<file path="src/rtl/ham_pkg.sv">
// Shared widths, FSM state type and injection constant for the Hamming(7,4) transmit path.
package ham_pkg;

    localparam int unsigned DATA_W = 4;
    localparam int unsigned CW_W   = 7;
    localparam int unsigned CNT_W  = 8;
    localparam int unsigned BIT_W  = 3;

    localparam logic [BIT_W-1:0] NO_INJ   = 3'd7;
    localparam logic [BIT_W-1:0] LAST_BIT = 3'd6;

    typedef enum logic {
        IDLE  = 1'b0,
        SHIFT = 1'b1
    } state_e;

endpackage

</file>
<file path="src/rtl/ham_encode_comb.sv">
// Hamming(7,4) encoder: even parity, layout {d3,d2,d1,p4,d0,p2,p1}, the inverse of the team decoder.
module ham_encode_comb
    import ham_pkg::*;
(
    input  logic [DATA_W-1:0] data_i,
    output logic [CW_W-1:0]   cw_o
);

    logic p1, p2, p4;

    always_comb begin
        p1   = data_i[0] ^ data_i[1] ^ data_i[3];
        p2   = data_i[0] ^ data_i[2] ^ data_i[3];
        p4   = data_i[1] ^ data_i[2] ^ data_i[3];
        cw_o = {data_i[3], data_i[2], data_i[1], p4, data_i[0], p2, p1};
    end

endmodule

</file>
<file path="src/rtl/ham_encoder_tx.sv">
// Nibble-in, serial-out Hamming(7,4) transmitter with one-entry holding register,
// optional single-bit error injection and a wrapping completed-frame counter.
module ham_encoder_tx
    import ham_pkg::*;
(
    input  logic              clk,
    input  logic              rst,
    input  logic [DATA_W-1:0] in_data,
    input  logic              in_valid,
    output logic              in_ready,
    input  logic              inj_en,
    input  logic [BIT_W-1:0]  inj_pos,
    output logic [CW_W-1:0]   cw_data,
    output logic              ser_out,
    output logic              ser_valid,
    output logic              ser_first,
    output logic              ser_last,
    output logic [CNT_W-1:0]  frame_cnt
);

    state_e             state_q;
    logic [BIT_W-1:0]   bit_cnt_q;
    logic [CW_W-1:0]    hold_q;
    logic               hold_valid_q;
    logic [CW_W-1:0]    shreg_q;
    logic [CW_W-1:0]    cw_q;
    logic [CNT_W-1:0]   frame_cnt_q;

    logic [CW_W-1:0]    enc_cw;
    logic [CW_W-1:0]    inj_mask;
    logic               at_last;
    logic               load_now;
    logic               xfer;

    ham_encode_comb u_encode (
        .data_i (in_data),
        .cw_o   (enc_cw)
    );

    always_comb begin
        inj_mask = '0;
        if (inj_en && (inj_pos != NO_INJ)) begin
            inj_mask = CW_W'(1) << inj_pos;
        end
    end

    // A held word launches from IDLE, or back-to-back on the last bit of the current frame.
    assign at_last  = (state_q == SHIFT) && (bit_cnt_q == LAST_BIT);
    assign load_now = hold_valid_q && ((state_q == IDLE) || at_last);
    assign in_ready = !hold_valid_q || load_now;
    assign xfer     = in_valid && in_ready;

    always_ff @(posedge clk) begin
        if (rst) begin
            state_q      <= IDLE;
            bit_cnt_q    <= '0;
            hold_q       <= '0;
            hold_valid_q <= 1'b0;
            shreg_q      <= '0;
            cw_q         <= '0;
            frame_cnt_q  <= '0;
        end else begin
            if (xfer) begin
                hold_q       <= enc_cw ^ inj_mask;
                hold_valid_q <= 1'b1;
            end else if (load_now) begin
                hold_valid_q <= 1'b0;
            end

            if (load_now) begin
                shreg_q   <= hold_q;
                cw_q      <= hold_q;
                bit_cnt_q <= '0;
                state_q   <= SHIFT;
            end else if (state_q == SHIFT) begin
                shreg_q <= {1'b0, shreg_q[CW_W-1:1]};
                if (at_last) begin
                    state_q   <= IDLE;
                    bit_cnt_q <= '0;
                end else begin
                    bit_cnt_q <= bit_cnt_q + BIT_W'(1);
                end
            end

            if (at_last) begin
                frame_cnt_q <= frame_cnt_q + CNT_W'(1);
            end
        end
    end

    assign ser_valid = (state_q == SHIFT);
    assign ser_out   = ser_valid && shreg_q[0];
    assign ser_first = ser_valid && (bit_cnt_q == '0);
    assign ser_last  = at_last;
    assign cw_data   = cw_q;
    assign frame_cnt = frame_cnt_q;

endmodule

</file>
<file path="config.mk">
export PLATFORM = asap7
export DESIGN_NAME = ham_encoder_tx
export DESIGN_NICKNAME = d
export VERILOG_FILES = /design/src/rtl/ham_pkg.sv /design/src/rtl/ham_encode_comb.sv /design/src/rtl/ham_encoder_tx.sv
export SDC_FILE = /design/constraint.sdc
export NUM_CORES = 1
export LEC_CHECK = 0
export ABC_AREA = 1
export BUFFER_PORTS_ARGS = -buffer_cell BUFx4_ASAP7_75t_R
export CAP_MARGIN = 30
export CORE_AREA = 1.5 1.5 9.3 9.5
export CORNER = BC
export CTS_CLUSTER_SIZE = 30
export DETAILED_ROUTE_END_ITERATION = 8
export DIE_AREA = 0 0 10.8 11
export PLACE_DENSITY = 0.74
export SLEW_MARGIN = 5
export SYNTH_ARGS = -nofsm -noshare
export SYNTH_HDL_FRONTEND = slang
export SYNTH_SLANG_ARGS = --single-unit
</file>
<file path="constraint.sdc">
# times in ps, capacitances in fF
create_clock -name clk -period 300 [get_ports clk]
set_input_delay 15 -clock clk [delete_from_list [all_inputs] [get_ports clk]]
set_output_delay 15 -clock clk [all_outputs]
set_load 2 [all_outputs]
</file>
== Yosys cells after proc, flatten, opt, wreduce, memory -nomap -nowiden ==
Index checks and enable logic that the tools add are counted.

* Register bits after elaboration: 34
* Input bits: 11
* Output and inout port bits: 20
* Logic and storage cells: 42

* Bitwise gates (word level): 8
* Mux-type cells: 9
* Reductions and logical operators: 13
* Shift operators: 1
* Equality and inequality tests: 2
* $add $sub $neg: 2

{| class="wikitable"
|+ Operators by type and width
! operator !! number
|-
| 7-bit two-way mux || 3
|-
| 8-bit by 1-bit adder with 8-bit output (second input constant) || 1
|-
| 1-bit by 3-bit left shift with 7-bit output (first input constant) || 1
|-
| 7-bit XOR || 1
|-
| 1-bit logical AND || 6
|-
| 1-bit XOR || 6
|-
| 1-bit two-way mux || 5
|-
| 2-bit nonzero test || 2
|-
| 3-bit by 1-bit adder with 3-bit output (second input constant) || 1
|-
| 3-bit equality test (second input constant) || 1
|-
| 3-bit logical NOT || 1
|-
| 3-bit two-way mux || 1
|-
| 3-bit inequality test (second input constant) || 1
|-
| 1-bit logical OR || 2
|-
| 2-bit OR reduction || 1
|-
| 1-bit logical NOT || 1
|-
| 1-bit NOT || 1
|}

== Depth between registers and ports, before layout ==
Gate-level depths: netlist (run 1).

* Word-level depth: 7
* Depth in mapped cells: 8
* Gate-level depth less buffers: 8

== By module ==
Synthesis (run 1) repeated with hierarchy kept, for this count alone.

* Cell total of the unflattened synthesis: 220
* Area, all modules: 27.687 sq um

{| class="wikitable"
|+ By module, submodules not included
! module !! times used !! cells each !! area each (sq um) !! seq. area each (sq um)
|-
| ham_encoder_tx || 1 || 208 || 26.346 || 9.914
|-
| ham_encode_comb || 1 || 12 || 1.341 || 0.000
|}

== Least setup slack after synthesis (run 1) ==
No wires, ideal clock.

* Path type: register to register
* Start: register bit_cnt_q[0]
* End: register bit_cnt_q[2]
* Library setup time: 15.4 ps
* Buffers on the path: 1
* Arrival: 173.4 ps
* Setup slack: 111.2 ps
* Clock period less this slack: 188.8 ps
* Cell stages (with the launch flop): 8
* Data required time: 284.6 ps
* Cell sequence: DFFHQNx1 > INVx4 > NOR2x2 > AOI21x1 > NOR2x2 > INVx6 > BUFx12f > AND4x2

* Longest elaborated chain between the ends: 5
* Elaborated cells on any way between the ends: 7
* Those cells by class: add/sub (1); eq/ne (1); mux (1); reduce/logical (4)

{| class="wikitable"
|+ RTL lines
! item !! line !! RTL
|-
| from (decl) || ham_encoder_tx.sv:22 || <nowiki>logic [BIT_W-1:0] bit_cnt_q;</nowiki>
|-
| from (signal assigned) || ham_encoder_tx.sv:81 || <nowiki>bit_cnt_q <= bit_cnt_q + BIT_W'(1);</nowiki>
|-
| parallel branches: the longest is 5 deep, another holds 3-bit by 1-bit adder with 3-bit output || -- ||
|}

Parallel ways; which one is timed is not known.
A chain may end at the register's enable or synchronous reset.

== Worst setup path after layout (run 1) ==
* Start: register bit_cnt_q[0]
* End: register hold_q[6]

* Longest elaborated chain between the ends: 6

{| class="wikitable"
|+ RTL lines
! item !! line !! RTL
|-
| 3-bit equality test || ham_encoder_tx.sv:48 || <nowiki>assign at_last = (state_q == SHIFT) && (bit_cnt_q == LAST_BIT);</nowiki>
|-
| 1-bit logical AND || ham_encoder_tx.sv:48 ||
|-
| 1-bit logical OR || ham_encoder_tx.sv:49 || <nowiki>assign load_now = hold_valid_q && ((state_q == IDLE) || at_last);</nowiki>
|-
| 1-bit logical AND || ham_encoder_tx.sv:49 ||
|-
| 1-bit logical OR || ham_encoder_tx.sv:50 || <nowiki>assign in_ready = !hold_valid_q || load_now;</nowiki>
|-
| 1-bit logical AND || ham_encoder_tx.sv:51 || <nowiki>assign xfer = in_valid && in_ready;</nowiki>
|-
| to (signal assigned) || ham_encoder_tx.sv:64 || <nowiki>hold_q <= enc_cw ^ inj_mask;</nowiki>
|-
| to (decl) || ham_encoder_tx.sv:23 || <nowiki>logic [CW_W-1:0] hold_q;</nowiki>
|}

No other way between the ends.

==> results.md, run 1 <==
- Status: finished clean
- Crit path required time: 330 ps
- Post-synthesis cell area: 26.1 sq um
- Hold Path End: cw_data[4]$_SDFFE_PP0P_
- CTS max path bufs: 2
- Worst Tran Pin Value: 95.7 ps
- PwrDens: 11600 nW/um^2
- Max H-tree Level: 2
- Clock power frac: 28.7%
- FF-to-FF End: hold_q[6]$_SDFFE_PP0P_
- Clock root buffer: BUFx2
- Clock Skew: 2.91 ps
- M4 wire len: 26 um
- Syn_nets: 225
- Tot Pwr: 359 uW
- CTS tree: built
- XOR/XNOR Fraction of Synth Area: 7.36%
- Drt via density: 5.34
- GRT Util Overall: 4.39%
- Final TNS setup: 0 ps
- Worst-Skew Late Latency: 37 ps
- Grt total ovfl: 0
- M2 Wirelength: 152 um
- Hold depth: 2
- Area delta synth->final: 18.7%
- Sw Pwr: 99.0 uW
- Leak: 18.6 nW
- Worst vdd ir: 2.31 mV
- Die area: 119 sq um
- Worst reg2reg path depth: 7
- Power share of the combinational group: 19.7%
- Final Util: 51.0%
- Post-route ant nets: 0
- Final setup fails: 0
- RSZ-0062 raised after global routing: false
- Hold path start: rst
- First-pass detailed-route iteration total: 3
- Compound-Gate Fraction of Synth Area: 19.1%
- Vias: 1629
- Routability cong.: 0.507
- Routed len/inst: 1.27 um
- Largest net degree at the start of global routing: 23
- RR Startpoint: bit_cnt_q[0]$_SDFFE_PP0P_
- Crit path max fanout: 12
- Worst min path class: in -> reg
- Number of global-route vias before repair: 1645
- Final Hold Fails: 0
- Share of layout cells above drive strength 1: 26.3%
- CP Launch Point: bit_cnt_q[0]$_SDFFE_PP0P_
- Synth warn: 1
- Commonest non-fill, non-tap cell in the layout: INVx1
- Most frequent cells in the layout: INVx1, NAND2x1, DFFHQNx1
- Die H: 11 um
- DP HPWL: 319 um
- CTS sink cnt: 34
- Syn Inst Count: 214
- First-pass GRT wire length: 674 um
- Type of origin of the critical path: flop
- Minimum clock period: 207 ps
- Initial Utilization: 42.9%
- Critical path class: reg -> reg
- Simple-gate portion of the synthesized area: 25.8%
- Worst-path clk slew: 23 ps
- Reg2reg setup slack: 93 ps
- I/O pins: 31
- Routed wire length: 388 um
- CP Capture Type: flop
- Cts repair resizes: 0
- FF+latch count, synth: 34
- Internal power: 260 uW
- DRC violations left: 0
- Share of power burned in registers: 51.6%
- Slew HR: 70.1%
- N_diodes: 0
- Largest family of logic cells by synthesized area: simple AND/OR/NAND/NOR gates
- Die W: 10.8 um
- Port bufs: 30
- Core ar.: 60.9 sq um
- Arrival time worst endpoint: 237 ps
- Max Slew Vio Count: 0
- Seq/Total Area, Yosys: 37.9%
- Adder-Cell Fraction of Synth Area: 0%
- Final nets: 257
- # rows: 29
- CTS Buf Count: 5
- Cell variety after synth: 22
- Max-cap violation count: 0
- Sw Ratio: 27.5%
- M3 wire len: 191 um
- Max frequency: 4830 MHz
- Initial detailed-routing violation count: 10
- Avg Synthesized Cell Area: 0.122 sq um
- Fin crit share: 69.0%
[registers in the layout, indices dropped and copies added (netlist names)]
| signal | cells |
|---|---|
| frame_cnt | 8 |
| cw_data | 7 |
| hold_q | 7 |
| shreg_q | 7 |
| bit_cnt_q | 3 |
| hold_valid_q | 1 |
| ser_valid | 1 |
[timing repair]
action / 4_1_cts / 5_1_grt
hold buffers: 1 / 0
setup buffers: 0 / 0
hold endpoints to repair: 1 / 0
[cell type report]
type / count / area [sq um]
Fill cell: 322 / 29.8
Multi-Input combinational cell: 133 / 13.7
Sequential cell: 34 / 9.91
Timing Repair Buffer: 31 / 3.13
Inverter: 41 / 1.92
Tap cell: 58 / 1.69
Clock buffer: 8 / 0.714
[synth_stat cells, drive strengths merged]
cell type	count	area, sq um
AND2	3	0.262
XOR2	11	1.76
AND3	8	0.700
INV	41	1.92
BUF	6	0.642
DFFHQN	34	9.91
OA21	3	0.306
OAI21	9	1.05
AND4	2	0.233
NOR2	23	2.13
NAND2	36	3.21
AO21	15	1.31
AOI21	20	2.33
XNOR2	1	0.160
OR4	2	0.204
[power groups by stage]
stage | clock network [mW] | registers (mW) | logic [mW]
after floorplan | 0 | 0.191 | 0.0604
after global placement | 0 | 0.192 | 0.0706
after detailed placement | 0 | 0.192 | 0.0709
after CTS | 0.105 | 0.186 | 0.0713
after global routing | 0.109 | 0.186 | 0.0743
final | 0.103 | 0.186 | 0.0708
[metal layers]
metal / track usage (%) / part of all wire (%)
M7: 0 / 0
M6: 0 / 0
M5: 2.07 / 4.9
M4: 1.84 / 6.7
M3: 8.82 / 49
M2: 8.64 / 39
[through the flow]
stage	worst slack [ps]	instance area, sq um	hold slack [ps]	instances
2_1_floorplan	111	26.1	20.1	214
3_3_place_gp	95.4	30.3	34.9	296
3_5_place_dp	92.2	30.3	35.2	296
4_1_cts	94.5	31.0	0.935	305
5_1_grt	86.7	31.0	1.22	305
6_report	93.0	31.0	2.74	305
[kinds of logic (layout without fill, tap and decap cells)]
kind of cell    count (synthesis)  after routing
simple gates                   74             74
flops                          34             34
compound gates                 47             47
xor+xnor                       12             12
buf+inv                        47             80
[critical path, stage by stage, from the launching register on]
cell and delay [ps]:
DFFHQNx1 54, INVx4 10, NOR2x2 11, AOI21x1 19, AOI21x1 45, INVx1 25, AND2x2 23, NOR2x1 7
[worst max-delay path by stage]
stage | slack [ps] | end | depth (start not counted)
floorplan | 111 | bit_cnt_q[2]$_SDFFE_PP0P_ | 7
global placement | 95 | hold_q[6]$_SDFFE_PP0P_ | 7
detailed placement | 92 | hold_q[6]$_SDFFE_PP0P_ | 7
CTS | 94 | hold_q[6]$_SDFFE_PP0P_ | 7
global route | 87 | hold_q[6]$_SDFFE_PP0P_ | 7
finish | 93 | hold_q[6]$_SDFFE_PP0P_ | 7
No activity file was read; power rests on OpenSTA's default activity.
==> run 2: changes to the inputs <==
--- a/config.mk
+++ b/config.mk
@@ -5,15 +5,15 @@
 export SDC_FILE = /design/constraint.sdc
 export NUM_CORES = 1
 export LEC_CHECK = 0
-export ABC_AREA = 1
+export ABC_AREA = 0
 export BUFFER_PORTS_ARGS = -buffer_cell BUFx4_ASAP7_75t_R
 export CAP_MARGIN = 30
-export CORE_AREA = 1.5 1.5 9.3 9.5
+export CORE_AREA = 1.5 1.5 9.2 9.4
 export CORNER = BC
 export CTS_CLUSTER_SIZE = 30
 export DETAILED_ROUTE_END_ITERATION = 8
-export DIE_AREA = 0 0 10.8 11
-export PLACE_DENSITY = 0.74
+export DIE_AREA = 0 0 10.7 10.9
+export PLACE_DENSITY = 0.77
 export SLEW_MARGIN = 5
 export SYNTH_ARGS = -nofsm -noshare
 export SYNTH_HDL_FRONTEND = slang
==> constraint.sdc (replaced) <==
# times in ps, capacitances in fF
create_clock -name clk -period 170 [get_ports clk]
set_input_delay 8.5 -clock clk [delete_from_list [all_inputs] [get_ports clk]]
set_output_delay 8.5 -clock clk [all_outputs]
set_load 2 [all_outputs]
==> run 2 against run 1 <==
  * Clock-buffer cell count did not move
  * Design area up 7.0%
  * Maximum frequency is 22% higher
  * Critical path depth down 2
  * Synthesized cell count fell by 11%
  * Routed wire length increased by 15%
  * Largest power group unchanged
==> results.md, run 2 <==
- Final setup fails: 0 (unchanged)
- Slew HR: 83.9% (+14 points)
- Final WS setup: 0.351 ps (-92.6 ps)
- First-pass detailed-route iteration total: 2 (-1)
- Avg Synthesized Cell Area: 0.134 sq um (+9.9%)
- I/O pins: 31 (unchanged)
- Worst vdd ir: 4.89 mV (+110%)
- Most frequent cells in the layout: DFFHQNx1, INVx1, BUFx4
- DP HPWL: 330 um (+3.5%)
- Number of global-route vias before repair: 1673 (+1.7%)
- Largest net degree at the start of global routing: 15 (-35%)
- Routability cong.: 0.510 (+0.45%)
- Arrival time worst endpoint: 201 ps (-36 ps)
- M4 wire len: 35 um (+35%)
- Leak: 22.7 nW (+22%)
- RSZ-0062 raised after global routing: true
- Worst-path clk slew: 25 ps (+2 ps)
- Critical Path Max Stage Delay: 47 ps (-8 ps)
- Core ar.: 58.0 sq um (-4.8%)
- Final TNS setup: 0 ps (unchanged)
- Status: finished clean
- Post-route cell area: 33.2 sq um (+7.0%)
- Worst-Skew Late Latency: 38 ps (about the same)
- Critical path class: reg -> reg
- Die area: 117 sq um (-1.8%)
- Routed len/inst: 1.49 um (+17%)
- Largest family of logic cells by synthesized area: compound AO/OA/AOI/OAI gates
- Sw Ratio: 24.1% (-3.5 points)
- Final Hold Fails: 0 (unchanged)
- N_diodes: 0 (unchanged)
- Sw Pwr: 184 uW (+86%)
- Commonest non-fill, non-tap cell in the layout: DFFHQNx1
- Post-synth top area share: 38.9% (+0.95 points)
- Worst min path class: in -> reg
- Syn Inst Count: 190 (-11%)
- Crit path required time: 201 ps (-128 ps)
- Max Slew Vio Count: 0 (unchanged)
- Power share of the combinational group: 19.6% (about the same)
- Hold depth: 4 (+2)
- CP Capture Type: flop
- Clock power frac: 36.4% (+7.7 points)
- Synth warn: 1 (unchanged)
- Syn_nets: 201 (-11%)
- Internal power: 580 uW (+120%)
- Reg2reg setup slack: 0.4 ps (-93 ps)
- Clock Skew: 2.96 ps (+0.0490 ps)
- Worst Tran Pin Value: 51.4 ps (-44.4 ps)
- Cell Count, Final, Fillers Out: 301 (-1.3%)
- Simple-gate portion of the synthesized area: 19.3% (-6.5 points)
- Post-synth ARST share: 0% (unchanged)
- CTS sink cnt: 34 (unchanged)
- Seq/Total Area, Yosys: 38.9% (+0.95 points)
- Drt via density: 5.90 (+11%)
- Fin crit share: 99.8% (+31 points)
- Clock root buffer: BUFx2
- M3 wire len: 226 um (+18%)
- FF+latch count, synth: 34 (unchanged)
- First-pass GRT wire length: 722 um (+7.1%)
- Cell variety after synth: 31 (+41%)
- Worst slack, placed: -0.809 ps (-93.0 ps)
- GRT Util Overall: 4.77% (+0.39 points)
- CTS tree: built
- Synth cell count leaders: DFFHQNx1, INVx1, OA211x2
- CTS max path bufs: 2 (unchanged)
- Die H: 10.9 um (-0.91%)
- # rows: 28 (-3.4%)
- Leading area contributor after synthesis: DFFHQNx1
- Max-cap violation count: 0 (unchanged)
- Routed wire length: 447 um (+15%)
- M2 Wirelength: 174 um (+14%)
- CTS Buf Count: 5 (unchanged)
- Type of origin of the critical path: flop
- Max FFs per register: 8 (unchanged)
- Minimum clock period: 170 ps (-37.4 ps)
- FILL cells: 289 (-10%)
- Slowest cell on the critical path: DFFHQNx2
- Max H-tree Level: 2 (unchanged)
- DRC violations left: 0 (unchanged)
- Post-route ant nets: 0 (unchanged)
- Worst reg2reg path depth: 5 (-2)
- Worst path cell trace: BUFx3 > OR2x6 > OR4x2 > OR3x1 > AOI21x1
- Grt total ovfl: 0 (unchanged)
- XOR/XNOR Fraction of Synth Area: 9.55% (+2.2 points)
- Top post-synthesis cells by area: DFFHQNx1, OA211x2, XNOR2x2
- Initial detailed-routing violation count: 33 (+23)
- Compound-Gate Fraction of Synth Area: 22.2% (+3.1 points)
- Port bufs: 30 (unchanged)
- Post-synthesis cell area: 25.5 sq um (-2.5%)
- Most numerous cell in the Yosys netlist: DFFHQNx1
- Initial Utilization: 44.0% (+1.1 points)
- PwrDens: 23000 nW/um^2 (+99%)
- Adder-Cell Fraction of Synth Area: 0% (unchanged)
- Share of power burned in registers: 44.0% (-7.6 points)
- Share of layout cells above drive strength 1: 47.8% (+21 points)
- WHS: 8.81 ps (+6.07 ps)
- Placed Instances: 274 (-7.4%)
- Crit path max fanout: 7 (-5)
- Max frequency: 5890 MHz (+22%)
- Placed Area: 30.0 sq um (-0.77%)
- Die W: 10.7 um (-0.93%)
- Top_reg_cell synth: DFFHQNx1
- Vias: 1777 (+9.1%)
- Area delta synth->final: 30.3%
- Final nets: 255 (-0.78%)
-- run 2: cell count changes after synthesis, moves of 11 or more --
cell | previous run | this run
NAND2x1 | 35 | 10
AOI21x1 | 20 | 6
OA211x2 | 0 | 13
NOR2x1 | 21 | 2
AO21x1 | 15 | 3
OR3x1 | 0 | 11
-- run 2: path summary, 6_finish.rpt --
kind / startpoint / to
setup / recovery: bit_cnt_q[1]$_SDFFE_PP0P_ / frame_cnt[6]$_SDFFE_PP0P_
hold reg to reg: frame_cnt[6]$_SDFFE_PP0P_ / frame_cnt[6]$_SDFFE_PP0P_
hold / removal: rst / shreg_q[3]$_SDFFE_PP0P_
setup reg to reg: bit_cnt_q[1]$_SDFFE_PP0P_ / frame_cnt[6]$_SDFFE_PP0P_
-- run 2: cells by family (layout without fill, tap and decap cells) --
family	after synthesis	in the layout
and+or+nand+nor	52	53
AOI/OAI and AO/OA	46	46
buffers and inverters	43	97
DFF	34	34
xor gates and xnor gates	15	15
-- run 2: power by group through the flow --
stage / logic [mW] / clock network (mW) / registers [mW]
floorplan: 0.107 / 0 / 0.346
global placement: 0.133 / 0 / 0.348
detailed placement: 0.134 / 0 / 0.348
CTS: 0.146 / 0.281 / 0.336
global route: 0.157 / 0.290 / 0.337
finish: 0.150 / 0.278 / 0.336
-- run 2: metal layers --
metal	global-route usage [%]	up-vias	part of all wire [%]
M7	0	-	0
M6	0	0	0
M5	1.68	0	2.2
M4	2.04	15	7.8
M3	9.13	68	51
M2	10.4	940	39
M1	-	754	-
-- run 2: layout make-up --
type	count	area (sq um)	share of cell area [%]
clock buffers	8	1.15	3.47
well taps	56	1.63	4.91
multi-input cells	114	13.2	39.8
inverters	31	1.41	4.26
flip-flops and latches	34	9.94	29.9
repair buffers	58	5.86	17.6
-- run 2: through the flow --
| stage | total power, mW | utilization (%) |
|---|---|---|
| floorplan | 0.453 | - |
| global placement | 0.482 | 51.8 |
| detailed placement | 0.482 | 51.8 |
| CTS | 0.763 | 56.1 |
| global route | 0.784 | 57.3 |
| finish | 0.764 | 57.3 |
-- run 2: worst max-delay path, delay by kind of cell (launching register included) --
kind / cells / cell delay, ps
buffers and inverters: 1 / 16
AND/OR/NAND/NOR: 3 / 89
flip-flops: 1 / 47
AO/OA/AOI/OAI: 1 / 10
-- run 2: what timing repair did --
| action | 4_1_cts | 5_1_grt |
|---|---|---|
| gates cloned | 0 | 1 |
| pin swaps | 2 | 2 |
| setup endpoints to repair | 3 | 12 |
| hold buffers | 6 | 0 |
| setup buffers | 7 | 5 |
| hold endpoints to repair | 11 | 0 |
| gates resized for setup | 11 | 5 |
